[config.mk]
export PLATFORM = ihp-sg13g2
export DESIGN_NAME = xmpl_dsp_job_sched_flat
export DESIGN_NICKNAME = d
export VERILOG_FILES = /design/src/rtl/xmpl_dsp_job_sched_if.sv /design/src/rtl/xmpl_dsp_job_sched.sv /design/src/flat_wrapper.sv
export SDC_FILE = /design/constraint.sdc
export NUM_CORES = 1
export LEC_CHECK = 0
export BUFFER_PORTS_ARGS = -buffer_cell sg13g2_buf_2
export CAP_MARGIN = 40
export CORE_UTILIZATION = 30
export DETAILED_ROUTE_END_ITERATION = 16
export GPL_ROUTABILITY_DRIVEN = 0
export GPL_TIMING_DRIVEN = 0
export PLACE_DENSITY = 0.49
export SKIP_CTS_REPAIR_TIMING = 1
export SLEW_MARGIN = 20
export SYNTH_ARGS = -nofsm -noshare
export SYNTH_HDL_FRONTEND = slang
export SYNTH_SLANG_ARGS = --single-unit
[constraint.sdc]
create_clock -name clk_i -period 1.3 [get_ports clk_i]
set_clock_uncertainty 0.1 [all_clocks]
set_input_delay 0.195 -clock clk_i [delete_from_list [all_inputs] [get_ports clk_i]]
set_output_delay 0.195 -clock clk_i [all_outputs]
set_load 0.02 [all_outputs]
[src/rtl/xmpl_dsp_job_sched_if.sv]
// Requester and DSP-stage handshake bundle for the job scheduler.
interface xmpl_dsp_job_sched_if #(
  parameter int unsigned NUM_REQ = 4
) ();
  logic [NUM_REQ-1:0] req_i;
  logic [2:0]         stage_mask_i;
  logic [NUM_REQ-1:0] ack_o;
  logic [NUM_REQ-1:0] done_o;
  logic [NUM_REQ-1:0] err_o;
  logic               cic_status_i;
  logic               fft_status_i;
  logic               flt_status_i;
  logic               en_cic_o;
  logic               en_fft_o;
  logic               en_flt_o;

  modport master (
    output req_i, stage_mask_i, cic_status_i, fft_status_i, flt_status_i,
    input  ack_o, done_o, err_o, en_cic_o, en_fft_o, en_flt_o
  );

  modport slave (
    input  req_i, stage_mask_i, cic_status_i, fft_status_i, flt_status_i,
    output ack_o, done_o, err_o, en_cic_o, en_fft_o, en_flt_o
  );
endinterface

[src/rtl/xmpl_dsp_job_sched.sv]
// Round-robin job scheduler: grants one requester at a time and sequences the
// enabled DSP stages CIC -> FFT -> FLT, each guarded by a timeout.
module xmpl_dsp_job_sched #(
  parameter int unsigned NUM_REQ     = 4,
  parameter int unsigned TIMEOUT_CYC = 1024,
  parameter int unsigned CNT_W       = 16
) (
  input  logic                clk_i,
  input  logic                reset_n_i,
  input  logic                en_i,
  xmpl_dsp_job_sched_if.slave bus_io,
  output logic                busy_o,
  output logic [2:0]          state_o,
  output logic [CNT_W-1:0]    job_cnt_o
);

  localparam int unsigned IdW = (NUM_REQ > 1) ? $clog2(NUM_REQ) : 1;
  localparam int unsigned TW  = $clog2(TIMEOUT_CYC);

  typedef enum logic [2:0] {
    StIdle  = 3'd0,
    StGrant = 3'd1,
    StCic   = 3'd2,
    StFft   = 3'd3,
    StFlt   = 3'd4,
    StDone  = 3'd5,
    StErr   = 3'd6
  } state_e;

  state_e             r_state, w_state_next;
  logic [IdW-1:0]     r_id, r_last_id, w_win_id, w_cand;
  logic               w_win_found;
  logic [2:0]         r_mask;
  logic [TW-1:0]      r_stage_cnt;
  logic [CNT_W-1:0]   r_job_cnt;
  logic               w_timeout;
  logic [NUM_REQ-1:0] w_id_oh;

  // Search upward from the requester after the last winner, wrapping.
  always_comb begin
    w_win_found = 1'b0;
    w_win_id    = r_last_id;
    w_cand      = '0;
    for (int unsigned i = 0; i < NUM_REQ; i++) begin
      w_cand = IdW'((32'(r_last_id) + 32'd1 + i) % NUM_REQ);
      if (!w_win_found && bus_io.req_i[w_cand]) begin
        w_win_found = 1'b1;
        w_win_id    = w_cand;
      end
    end
  end

  assign w_timeout = (r_stage_cnt == TW'(TIMEOUT_CYC - 1));

  // Status is checked before timeout so a same-cycle status still completes.
  always_comb begin
    w_state_next = r_state;
    case (r_state)
      StIdle:  if (en_i && (|bus_io.req_i)) w_state_next = StGrant;
      StGrant: begin
        if (r_mask[0])      w_state_next = StCic;
        else if (r_mask[1]) w_state_next = StFft;
        else if (r_mask[2]) w_state_next = StFlt;
        else                w_state_next = StDone;
      end
      StCic: begin
        if (bus_io.cic_status_i) begin
          if (r_mask[1])      w_state_next = StFft;
          else if (r_mask[2]) w_state_next = StFlt;
          else                w_state_next = StDone;
        end else if (w_timeout) begin
          w_state_next = StErr;
        end
      end
      StFft: begin
        if (bus_io.fft_status_i) w_state_next = r_mask[2] ? StFlt : StDone;
        else if (w_timeout)      w_state_next = StErr;
      end
      StFlt: begin
        if (bus_io.flt_status_i) w_state_next = StDone;
        else if (w_timeout)      w_state_next = StErr;
      end
      StDone:  w_state_next = StIdle;
      StErr:   w_state_next = StIdle;
      default: w_state_next = StIdle;
    endcase
  end

  always_ff @(posedge clk_i or negedge reset_n_i) begin
    if (!reset_n_i) begin
      r_state     <= StIdle;
      r_id        <= '0;
      r_last_id   <= IdW'(NUM_REQ - 1);
      r_mask      <= '0;
      r_stage_cnt <= '0;
      r_job_cnt   <= '0;
    end else begin
      r_state <= w_state_next;
      if (r_state == StIdle && w_state_next == StGrant) begin
        r_id   <= w_win_id;
        r_mask <= bus_io.stage_mask_i;
      end
      if (r_state == StGrant) r_last_id <= r_id;
      if (w_state_next != r_state) begin
        r_stage_cnt <= '0;
      end else if (r_state inside {StCic, StFft, StFlt}) begin
        r_stage_cnt <= r_stage_cnt + TW'(1);
      end
      if (r_state == StDone) r_job_cnt <= r_job_cnt + CNT_W'(1);
    end
  end

  assign w_id_oh         = NUM_REQ'(1) << r_id;
  assign bus_io.ack_o    = (r_state == StGrant) ? w_id_oh : '0;
  assign bus_io.done_o   = (r_state == StDone) ? w_id_oh : '0;
  assign bus_io.err_o    = (r_state == StErr) ? w_id_oh : '0;
  assign bus_io.en_cic_o = (r_state == StCic);
  assign bus_io.en_fft_o = (r_state == StFft);
  assign bus_io.en_flt_o = (r_state == StFlt);
  assign busy_o          = (r_state != StIdle);
  assign state_o         = r_state;
  assign job_cnt_o       = r_job_cnt;

endmodule

[src/flat_wrapper.sv]
// flat-port wrapper written by rule: the top's interface ports become plain ports
module xmpl_dsp_job_sched_flat 
#(
  parameter int unsigned NUM_REQ     = 4,
  parameter int unsigned TIMEOUT_CYC = 1024,
  parameter int unsigned CNT_W       = 16
)
  (clk_i, reset_n_i, en_i, busy_o, state_o, job_cnt_o, bus_io_req_i, bus_io_stage_mask_i, bus_io_cic_status_i, bus_io_fft_status_i, bus_io_flt_status_i, bus_io_ack_o, bus_io_done_o, bus_io_err_o, bus_io_en_cic_o, bus_io_en_fft_o, bus_io_en_flt_o);
  xmpl_dsp_job_sched_if #(.NUM_REQ(NUM_REQ)) bus_io_i ();
  input  logic clk_i;
  input  logic reset_n_i;
  input  logic en_i;
  output logic busy_o;
  output logic [2:0] state_o;
  output logic [CNT_W-1:0] job_cnt_o;
  input wire logic [$bits(bus_io_i.req_i)-1:0] bus_io_req_i;
  input wire logic [$bits(bus_io_i.stage_mask_i)-1:0] bus_io_stage_mask_i;
  input wire logic [$bits(bus_io_i.cic_status_i)-1:0] bus_io_cic_status_i;
  input wire logic [$bits(bus_io_i.fft_status_i)-1:0] bus_io_fft_status_i;
  input wire logic [$bits(bus_io_i.flt_status_i)-1:0] bus_io_flt_status_i;
  output wire logic [$bits(bus_io_i.ack_o)-1:0] bus_io_ack_o;
  output wire logic [$bits(bus_io_i.done_o)-1:0] bus_io_done_o;
  output wire logic [$bits(bus_io_i.err_o)-1:0] bus_io_err_o;
  output wire logic [$bits(bus_io_i.en_cic_o)-1:0] bus_io_en_cic_o;
  output wire logic [$bits(bus_io_i.en_fft_o)-1:0] bus_io_en_fft_o;
  output wire logic [$bits(bus_io_i.en_flt_o)-1:0] bus_io_en_flt_o;
  assign bus_io_i.req_i = bus_io_req_i;
  assign bus_io_i.stage_mask_i = bus_io_stage_mask_i;
  assign bus_io_i.cic_status_i = bus_io_cic_status_i;
  assign bus_io_i.fft_status_i = bus_io_fft_status_i;
  assign bus_io_i.flt_status_i = bus_io_flt_status_i;
  assign bus_io_ack_o = bus_io_i.ack_o;
  assign bus_io_done_o = bus_io_i.done_o;
  assign bus_io_err_o = bus_io_i.err_o;
  assign bus_io_en_cic_o = bus_io_i.en_cic_o;
  assign bus_io_en_fft_o = bus_io_i.en_fft_o;
  assign bus_io_en_flt_o = bus_io_i.en_flt_o;
  xmpl_dsp_job_sched #(.NUM_REQ(NUM_REQ), .TIMEOUT_CYC(TIMEOUT_CYC), .CNT_W(CNT_W)) u_core (.clk_i(clk_i), .reset_n_i(reset_n_i), .en_i(en_i), .bus_io(bus_io_i), .busy_o(busy_o), .state_o(state_o), .job_cnt_o(job_cnt_o));
endmodule
==> results of run 1 <==
## cells in the mapped netlist (2+ instances only)
| cell type | number | area (µm²) |
|---|---|---|
| xnor2_1 | 14 | 203 |
| nand3_1 | 10 | 90.7 |
| nand2_1 | 20 | 145 |
| a221oi_1 | 2 | 29.0 |
| mux2_1 | 5 | 90.7 |
| and2_1 | 3 | 27.2 |
| dfrbpq_1 | 36 | 1760 |
| nor3_1 | 7 | 63.5 |
| a21oi_1 | 5 | 45.4 |
| buf_2 | 4 | 36.3 |
| nand3b_1 | 4 | 50.8 |
| nor2_1 | 20 | 145 |
| inv_1 | 7 | 38.1 |
| nand4_1 | 8 | 87.1 |
| nand2b_1 | 5 | 45.4 |
| o21ai_1 | 13 | 118 |
| nor2_2 | 2 | 21.8 |
| a22oi_1 | 2 | 21.7 |
| nor2b_1 | 4 | 36.3 |
| xor2_1 | 12 | 174 |
| nor3_2 | 13 | 212 |
| and3_1 | 2 | 25.4 |
## power by group through the flow
| stage | combinational [mW] | sequential (mW) | clock (mW) |
|---|---|---|---|
| 6_report | 1.72 | 1.98 | 0.539 |
| 5_1_grt | 1.87 | 2.01 | 0.614 |
| 4_1_cts | 1.16 | 1.98 | 0.557 |
| 3_5_place_dp | 1.15 | 2.00 | 0 |
| 3_3_place_gp | 1.11 | 1.99 | 0 |
| 2_1_floorplan | 0.746 | 2.00 | 0 |
## cell type report
cell class | count | area share [%]
plain buffers | 7 | 2.61
multi-input cells | 156 | 36.5
clock inverters | 4 | 0.448
flip-flops and latches | 36 | 36.5
repair buffers | 96 | 20.5
clock buffers | 9 | 2.69
inverters | 7 | 0.784
## sequential cells by signal, summed over array words and instances (netlist names)
signal and count:
u_core.state_o 3, u_core.r_mask 3, u_core.r_id 2, u_core.job_cnt_o 16, u_core.r_stage_cnt 10, u_core.r_last_id 2
## stage by stage
step	area, µm²	TNS (ns)
floorplan	3600	0
global placement	4030	-1.91
detailed placement	4120	-4.00
CTS	4270	-7.69
global route	4860	-7.02
finish	4860	-3.72
## logic make-up after synthesis
group / after synthesis
AOI/OAI and AO/OA: 22
xor gates and xnor gates: 26
buffers and inverters: 14
DFF: 36
muxes: 5
and+or+nand+nor: 103
## worst reg2reg max path, delay by kind of cell (launching register included)
kind	cells	stage delay, ns
buffers and inverters	6	0.57
AOI/OAI and AO/OA	1	0.14
DFF	1	0.20
and+or+nand+nor	4	0.32
## path summary, 6_finish.rpt
| check | startpoint | endpoint | slack (ns) | depth (start not counted) |
|---|---|---|---|---|
| max | u_core.state_o[0] | u_core.r_stage_cnt[3] | -0.16 | 11 |
| min | bus_io_stage_mask_i[0] | u_core.r_mask[0] | 0.05 | 2 |
| max reg2reg | u_core.state_o[0] | u_core.r_stage_cnt[3] | -0.16 | 11 |
| min reg2reg | u_core.job_cnt_o[15] | u_core.job_cnt_o[15] | 0.18 | 1 |
| max in group asynchronous | reset_n_i | u_core.r_stage_cnt[4] | 0.29 | 4 |
| min in group asynchronous | reset_n_i | u_core.r_stage_cnt[5] | 0.20 | 2 |
## metal layers
layer	routed length (µm)	vias to the layer above	track usage, %
Metal5	0	-	0
Metal2	4180	792	11.5
Metal4	27	0	0
Metal3	3290	12	8.05
Metal1	-	950	-
==> flow_metrics.env, run 1 <==
export IMPL_initial_core_util_pct=31.1
export IMPL_cts_buffers=9
export IMPL_dieArea_um2=20800
export IMPL_tritoncts="done"
export IMPL_area_growth_pct=35.5
export IMPL_via_count=1754
export IMPL_path_buf_inv=6
export IMPL_powerDensity_nw_per_um2=872
export IMPL_critPathRequiredTime_ns=1.30
export IMPL_critPathMaxStageDelay_ns=0.20
export IMPL_drt_initial_drc_count=78
export IMPL_post_route_min_period_ns=1.46
export IMPL_numPortBuffers=47
export IMPL_dr_pass1_iters=4
export IMPL_grt_max_degree=9
export IMPL_clock_path_buffers=2
export IMPL_viasPerCell=5.57
export IMPL_synth_compound_area_share_pct=5.97
export IMPL_holdWs_ns=0.0548
export IMPL_drive_gt1_share_pct=36.8
export IMPL_p_total_mw=4.24
export IMPL_hold_class="in -> reg"
export IMPL_timing_slew_headroom_pct=89.4
export IMPL_pwr_share_clk_pct=12.7
export IMPL_seq_area_frac_synth_pct=49.2
export IMPL_grt_pass1_wl_mm=11.4
export IMPL_sw_frac_of_total_pct=29.6
export IMPL_placedCellCount=265
export IMPL_grt_antenna_before_repair=0
export IMPL_overflow=0
export IMPL_synth_cell_types=30
export IMPL_synth_comb_area_leader="simple AND/OR/NAND/NOR gates"
export IMPL_slew_viol_final=0
export IMPL_path_clk_slew_ns=0.04
export IMPL_rsz0062_at_grt="true"
export IMPL_synth_area_um2=3590
export IMPL_crit_slowest_cell="dfrbpq_2"
export IMPL_cts_sinks=36
export IMPL_cp_cell_sequence="buf_8 -> buf_1 -> buf_1 -> buf_8 -> nor3_2 -> and3_1 -> buf_8 -> a221oi_1 -> nor2_2 -> buf_8 -> nor3_2"
export IMPL_dieHeight_um=144
export IMPL_final_core_util_pct=42.1
export IMPL_pwr_share_seq_pct=46.7
export IMPL_antenna_cells=0
export IMPL_synth_top_flop_cell="dfrbpq_1"
export IMPL_drv_fanout=0
export IMPL_setup_viol=37
export IMPL_core_area_um2=11500
export IMPL_fillers=724
export IMPL_drc=0
export IMPL_vdd_ir_drop_max_mv=6.24
export IMPL_syn_nets=219
export IMPL_dp_hpwl_mm=5.33
export IMPL_nWellTaps=0
export IMPL_arrival_ns=1.46
export IMPL_cp_start_kind="flip-flop"
export IMPL_muxShareOfSynthArea_pct=2.53
export IMPL_fp_dieW_um=144
export IMPL_power_frac_comb_pct=40.6
export IMPL_io_pins=48
export IMPL_postRouteAntennaNets=0
export IMPL_fin_ws_ns=-0.159
export IMPL_ys_seq_elements=36
export IMPL_violations="setup timing"
export IMPL_mostFrequentLayoutCells="buf_2 (53), buf_1 (34), dfrbpq_1 (32)"
export IMPL_yosys_area_share_simple_pct=28.4
export IMPL_finalNonFillerCells=315
export IMPL_wire_per_inst_um=23.8
export IMPL_crit_type="reg -> reg"
export IMPL_endpoint_kind="flip-flop"
export IMPL_fin_crit_sh_pct=112
export IMPL_wl_mm=7.49
export IMPL_grt_pass1_vias=1768
export IMPL_clk_latency_ns=0.23
export IMPL_outcome="finished, violations left"
export IMPL_hold_viol=0
export IMPL_worst_pin_slew_ns=0.266
export IMPL_cts_root_buf="buf_4"
export IMPL_htreeDepth=3
export IMPL_nNetsFinal=326
export IMPL_crit_fanout=8
export IMPL_post_synth_cell_area_avg_um2=17.4
export IMPL_layout_commonest_cell="buf_2"
export IMPL_p_leak_nw=444
export IMPL_p_sw_mw=1.25
export IMPL_cpMostUsedCell="buf_8"
export IMPL_ys_warnings_count=1
export IMPL_cpLargestDelayFamily="buffers and inverters"
export IMPL_synthXorXnorAreaFrac_pct=10.5
export IMPL_netlist_instances=206
export IMPL_seq_area_um2=1770
export IMPL_num_rows=28
export IMPL_max_cap_violations=0
export IMPL_post_place_ws_ns=-0.261
export IMPL_gr_usage_all_layers_pct=4.79
export IMPL_multiInputGateArea_um2=1770
export IMPL_fmax_ghz=0.685
export IMPL_p_int_mw=2.98
Power figures use the tool's default switching activity.
==> run 2: changes to the inputs <==
--- a/config.mk
+++ b/config.mk
@@ -5,7 +5,8 @@
 export SDC_FILE = /design/constraint.sdc
 export NUM_CORES = 1
 export LEC_CHECK = 0
-export BUFFER_PORTS_ARGS = -buffer_cell sg13g2_buf_2
+export ABC_AREA = 1
+export BUFFER_PORTS_ARGS = -buffer_cell sg13g2_buf_4
 export CAP_MARGIN = 40
 export CORE_UTILIZATION = 30
 export DETAILED_ROUTE_END_ITERATION = 16
==> flow_metrics.env, run 2 <==
export IMPL_outcome="finished, violations left"
export IMPL_violations="setup timing"
export IMPL_hold_viol=0
export IMPL_dr_pass1_iters=4
export IMPL_fmax_ghz=0.620
export IMPL_p_leak_nw=421
export IMPL_post_route_min_period_ns=1.61
export IMPL_ys_warnings_count=1
export IMPL_grt_pass1_vias=1870
export IMPL_final_core_util_pct=45.6
export IMPL_fin_ws_ns=-0.312
export IMPL_arrival_ns=1.63
export IMPL_area_growth_pct=48.3
export IMPL_core_area_um2=11400
export IMPL_dp_hpwl_mm=5.51
export IMPL_grt_pass1_wl_mm=11.6
export IMPL_nWellTaps=0
export IMPL_synth_compound_area_share_pct=9.74
export IMPL_yosys_area_top_type_share_pct=50.4
export IMPL_p_int_mw=3.03
export IMPL_endpoint_kind="flip-flop"
export IMPL_finalInstanceArea_um2=5190
export IMPL_numPortBuffers=47
export IMPL_dieArea_um2=20500
export IMPL_yosys_area_share_simple_pct=24.7
export IMPL_io_pins=48
export IMPL_cts_buffers=9
export IMPL_overflow=0
export IMPL_dieHeight_um=143
export IMPL_synth_cell_types=22
export IMPL_gr_usage_all_layers_pct=5.19
export IMPL_netlist_instances=231
export IMPL_wire_per_inst_um=22.9
export IMPL_largest_reg_flops=16
export IMPL_cts_root_buf="buf_4"
export IMPL_muxShareOfSynthArea_pct=1.04
export IMPL_synth_area_um2=3500
export IMPL_post_synth_top_count_cell="inv_1"
export IMPL_synth_area_leaders="dfrbpq_1 (50%), nor3_1 (6.0%), inv_1 (5.8%), xnor2_1 (5.4%), nand2_1 (5.0%)"
export IMPL_fin_crit_sh_pct=124
export IMPL_drc=0
export IMPL_synthXorXnorAreaFrac_pct=7.46
export IMPL_fp_dieW_um=143
export IMPL_cpLargestDelayFamily="simple AND/OR/NAND/NOR gates"
export IMPL_pwr_share_clk_pct=12.5
export IMPL_synth_comb_area_leader="simple AND/OR/NAND/NOR gates"
export IMPL_power_frac_comb_pct=44.2
export IMPL_critPathRequiredTime_ns=1.31
export IMPL_ys_seq_elements=36
export IMPL_max_cap_violations=0
export IMPL_setup_viol=22
export IMPL_critPathMaxStageDelay_ns=0.24
export IMPL_wl_mm=7.97
export IMPL_drv_fanout=0
export IMPL_mostFrequentLayoutCells="buf_4 (54), buf_1 (42), inv_1 (37)"
export IMPL_rsz0062_at_grt="true"
export IMPL_antenna_cells=0
export IMPL_synth_top_area_cell="dfrbpq_1"
export IMPL_grt_antenna_before_repair=0
export IMPL_path_buf_inv=2
export IMPL_dr_wl_metal3_mm=3.59
export IMPL_worst_pin_slew_ns=0.251
export IMPL_drt_metal2_wl_mm=4.23
export IMPL_sw_frac_of_total_pct=34.1
export IMPL_crit_slowest_cell="dfrbpq_2"
export IMPL_seq_area_frac_synth_pct=50.4
export IMPL_synthTopCellsByCount="inv_1 (37), dfrbpq_1 (36), nand2_1 (24), nor3_1 (23), a21oi_1 (18)"
export IMPL_clock_path_buffers=2
export IMPL_crit_type="reg -> reg"
export IMPL_layout_commonest_cell="buf_4"
export IMPL_p_sw_mw=1.57
export IMPL_place_area_um2=4280
export IMPL_cp_start_kind="flip-flop"
export IMPL_slew_viol_final=0
export IMPL_post_synth_cell_area_avg_um2=15.2
export IMPL_drt_initial_drc_count=116
export IMPL_nNetsFinal=356
export IMPL_syn_nets=244
export IMPL_grt_max_degree=9
export IMPL_p_total_mw=4.60
export IMPL_num_rows=28
export IMPL_path_clk_slew_ns=0.05
export IMPL_crit_fanout=7
export IMPL_setup_tns_ns=-4.33
export IMPL_timing_slew_headroom_pct=90.0
export IMPL_route_metal4_wl_um=159
export IMPL_initial_core_util_pct=30.8
export IMPL_via_count=1900
export IMPL_powerDensity_nw_per_um2=885
export IMPL_cp_cell_sequence="inv_8 -> nand2_2 -> nor2_2 -> nand4_1 -> buf_2 -> nor3_2 -> nand4_1 -> nor3_2 -> nand3_1 -> nand2_1 -> nand2_2"
export IMPL_pwr_share_seq_pct=43.3
export IMPL_postRouteAntennaNets=0
export IMPL_drive_gt1_share_pct=37.9
export IMPL_clk_latency_ns=0.23
export IMPL_viasPerCell=5.46
export IMPL_htreeDepth=3
export IMPL_cts_sinks=36
export IMPL_hold_class="in -> reg"
export IMPL_holdWs_ns=0.0240
export IMPL_synth_top_flop_cell="dfrbpq_1"
export IMPL_vdd_ir_drop_max_mv=9.12
export IMPL_tritoncts="done"
-- run 2: worst paths after layout --
check                           slack [ns]              startpoint  cells past startpoint               endpoint
worst max-delay path                 -0.31       u_core.state_o[1]                     11   u_core.job_cnt_o[15]
worst min-delay path                  0.02  bus_io_stage_mask_i[1]                      3       u_core.r_mask[1]
worst max register to register       -0.31       u_core.state_o[1]                     11   u_core.job_cnt_o[15]
worst min register to register        0.20     u_core.job_cnt_o[6]                      1    u_core.job_cnt_o[6]
max in group asynchronous             0.63               reset_n_i                      3  u_core.r_stage_cnt[5]
min in group asynchronous             0.20               reset_n_i                      2      u_core.state_o[1]
-- run 2: metrics by stage --
step / cells / worst slack [ns]
detailed placement: 289 / -0.584
global route: 348 / -0.446
CTS: 305 / -0.606
finish: 348 / -0.312
floorplan: 231 / -0.337
global placement: 278 / -0.546
-- run 2: area by class of cell --
class                   instances  area (µm²)
inverters                      39         249
clock inverters                 4        21.8
repair buffers                102        1260
clock buffers                  12         152
flip-flops and latches         36        1780
fillers                       688        6190
multi-input cells             155        1730
-- run 2: worst min-delay path, delay by kind of cell --
kind | cells | cell delay [ns]
buffers and inverters | 1 | 0.06
and+or+nand+nor | 1 | 0.04
AOI/OAI and AO/OA | 1 | 0.04
-- run 2: kinds of logic (layout without fill, tap and decap cells) --
kind of cell	count (synthesis)	after routing
AO/OA/AOI/OAI	37	37
multiplexers	2	2
XOR/XNOR	18	18
flip-flops	36	36
buffers and inverters	40	157
AND/OR/NAND/NOR	98	98
-- run 2: power by group through the flow --
stage	Clock, mW	Sequential [mW]	Combinational (mW)
final	0.575	1.99	2.03
after global routing	0.643	2.01	2.23
after CTS	0.593	1.97	1.38
after detailed placement	0	1.98	1.36
after global placement	0	1.98	1.30
after floorplan	0	2.00	0.793
-- run 2: per-layer routing --
layer	GRT usage [%]	part of all wire, %	vias to the layer above
Metal1	-	-	1024
Metal2	12.5	53	850
Metal3	8.70	45	26
Metal4	0	2.0	0
Metal5	0	0	-
==> run 3: changes to the inputs <==
--- a/config.mk
+++ b/config.mk
@@ -6,13 +6,13 @@
 export NUM_CORES = 1
 export LEC_CHECK = 0
 export ABC_AREA = 1
-export BUFFER_PORTS_ARGS = -buffer_cell sg13g2_buf_4
 export CAP_MARGIN = 40
 export CORE_UTILIZATION = 30
 export DETAILED_ROUTE_END_ITERATION = 16
+export DONT_BUFFER_PORTS = 1
 export GPL_ROUTABILITY_DRIVEN = 0
 export GPL_TIMING_DRIVEN = 0
-export PLACE_DENSITY = 0.49
+export PLACE_DENSITY = 0.44
 export SKIP_CTS_REPAIR_TIMING = 1
 export SLEW_MARGIN = 20
 export SYNTH_ARGS = -nofsm -noshare
==> flow_metrics.env, run 3 (synthesis results as in run 2) <==
export IMPL_worst_pin_slew_ns=0.313
export IMPL_powerDensity_nw_per_um2=947
export IMPL_grt_pass1_vias=1582
export IMPL_num_rows=28
export IMPL_fin_ws_ns=-0.347
export IMPL_numPortBuffers=0
export IMPL_clk_latency_ns=0.23
export IMPL_drive_gt1_share_pct=27.2
export IMPL_holdWs_ns=0.0580
export IMPL_max_cap_violations=0
export IMPL_drc=0
export IMPL_hold_class="in -> reg"
export IMPL_drt_initial_drc_count=56
export IMPL_post_route_min_period_ns=1.65
export IMPL_tritoncts="done"
export IMPL_vdd_ir_drop_max_mv=7.27
export IMPL_wl_mm=6.92
export IMPL_r2r_setup_slack_ns=-0.35
export IMPL_outcome="finished, violations left"
export IMPL_dieHeight_um=143
export IMPL_cts_root_buf="buf_4"
export IMPL_slew_viol_final=0
export IMPL_layout_commonest_cell="inv_1"
export IMPL_drv_fanout=1
export IMPL_hold_end="u_core.state_o[2]"
export IMPL_nWellTaps=0
export IMPL_fmax_ghz=0.607
export IMPL_wire_per_inst_um=23.8
export IMPL_clock_path_buffers=2
export IMPL_postRouteAntennaNets=0
export IMPL_p_leak_nw=452
export IMPL_fp_dieW_um=143
export IMPL_setup_viol=24
export IMPL_largest_reg_flops=16
export IMPL_dr_pass1_iters=4
export IMPL_violations="fanout limit, setup timing"
export IMPL_htreeDepth=3
export IMPL_cp_start_kind="flip-flop"
export IMPL_arrival_ns=1.65
export IMPL_fin_crit_sh_pct=127
export IMPL_cts_sinks=36
export IMPL_area_growth_pct=26.0
export IMPL_r2r_end="u_core.r_stage_cnt[7]"
export IMPL_dieArea_um2=20500
export IMPL_p_total_mw=4.18
export IMPL_antenna_cells=0
export IMPL_endpoint_kind="flip-flop"
export IMPL_critPathRequiredTime_ns=1.30
export IMPL_mostFrequentLayoutCells="inv_1 (37), buf_1 (32), dfrbpq_1 (28)"
export IMPL_worstReg2RegStart="u_core.r_stage_cnt[2]"
export IMPL_initial_core_util_pct=30.8
export IMPL_reg2regPathDepth=8
export IMPL_via_count=1623
export IMPL_gr_usage_all_layers_pct=4.57
export IMPL_hold_start="bus_io_cic_status_i"
export IMPL_crit_type="reg -> reg"
export IMPL_rsz0062_at_grt="true"
export IMPL_overflow=0
export IMPL_hold_viol=0
export IMPL_core_area_um2=11400
export IMPL_nNetsFinal=299
export IMPL_grt_max_degree=37
export IMPL_grt_pass1_wl_mm=10.2
export IMPL_io_pins=48
export IMPL_timing_slew_headroom_pct=87.5
export IMPL_whs_path_depth=3
export IMPL_dp_hpwl_mm=4.86
export IMPL_viasPerCell=5.60
export IMPL_setup_tns_ns=-4.99
export IMPL_cts_buffers=9
export IMPL_grt_antenna_before_repair=0
export IMPL_crit_fanout=8
export IMPL_path_clk_slew_ns=0.05
-- run 3: changes by cell type in the layout (fill, tap and decap cells not counted), sizes merged --
cell,delta
dlygate4sd3,+3
buf,-61
-- run 3: worst max-delay path, cell delays in order (launching register included) --
cell	delay, ns
dfrbpq_2	0.20
nand3_1	0.15
nor4_2	0.16
nand2b_1	0.16
o21ai_1	0.15
nand4_1	0.19
xnor2_1	0.20
buf_8	0.13
nor3_1	0.09
-- run 3: worst max-delay path by stage --
stage	slack, ns	from	endpoint
CTS	-0.71	u_core.state_o[2]	u_core.job_cnt_o[15]
floorplan	-0.34	u_core.state_o[1]	u_core.job_cnt_o[14]
global placement	-0.68	u_core.state_o[2]	u_core.job_cnt_o[15]
detailed placement	-0.68	u_core.state_o[2]	u_core.job_cnt_o[15]
global route	-0.49	u_core.r_stage_cnt[2]	u_core.r_stage_cnt[1]
finish	-0.35	u_core.r_stage_cnt[2]	u_core.r_stage_cnt[7]
-- run 3: metrics by stage --
step | instances | area [µm²] | utilization (%) | worst slack (ns)
finish | 290 | 4410 | 38.8 | -0.347
global placement | 231 | 3520 | 30.9 | -0.679
CTS | 250 | 3720 | 32.7 | -0.710
global route | 290 | 4410 | 38.8 | -0.486
detailed placement | 235 | 3550 | 31.2 | -0.679
floorplan | 231 | 3520 | - | -0.337
-- run 3: layout make-up --
cell class              instances  area (µm²)
plain buffers                   1        7.26
repair buffers                 44         483
clock inverters                 4        21.8
multi-input cells             155        1720
flip-flops and latches         36        1780
clock buffers                  11         145
fillers                       742        6970
inverters                      39         252
-- run 3: routing by layer --
metal	global-route usage, %	vias to the layer above	wire, µm
Metal5	0	-	0
Metal2	11.2	700	3830
Metal4	0	0	22
Metal1	-	917	-
Metal3	7.49	6	3060
-- run 3: power breakdown --
part           total (mW)  switching (mW)  internal [mW]
Combinational        1.57           0.904          0.662
Clock               0.548           0.268          0.280
Sequential           2.06           0.249           1.81
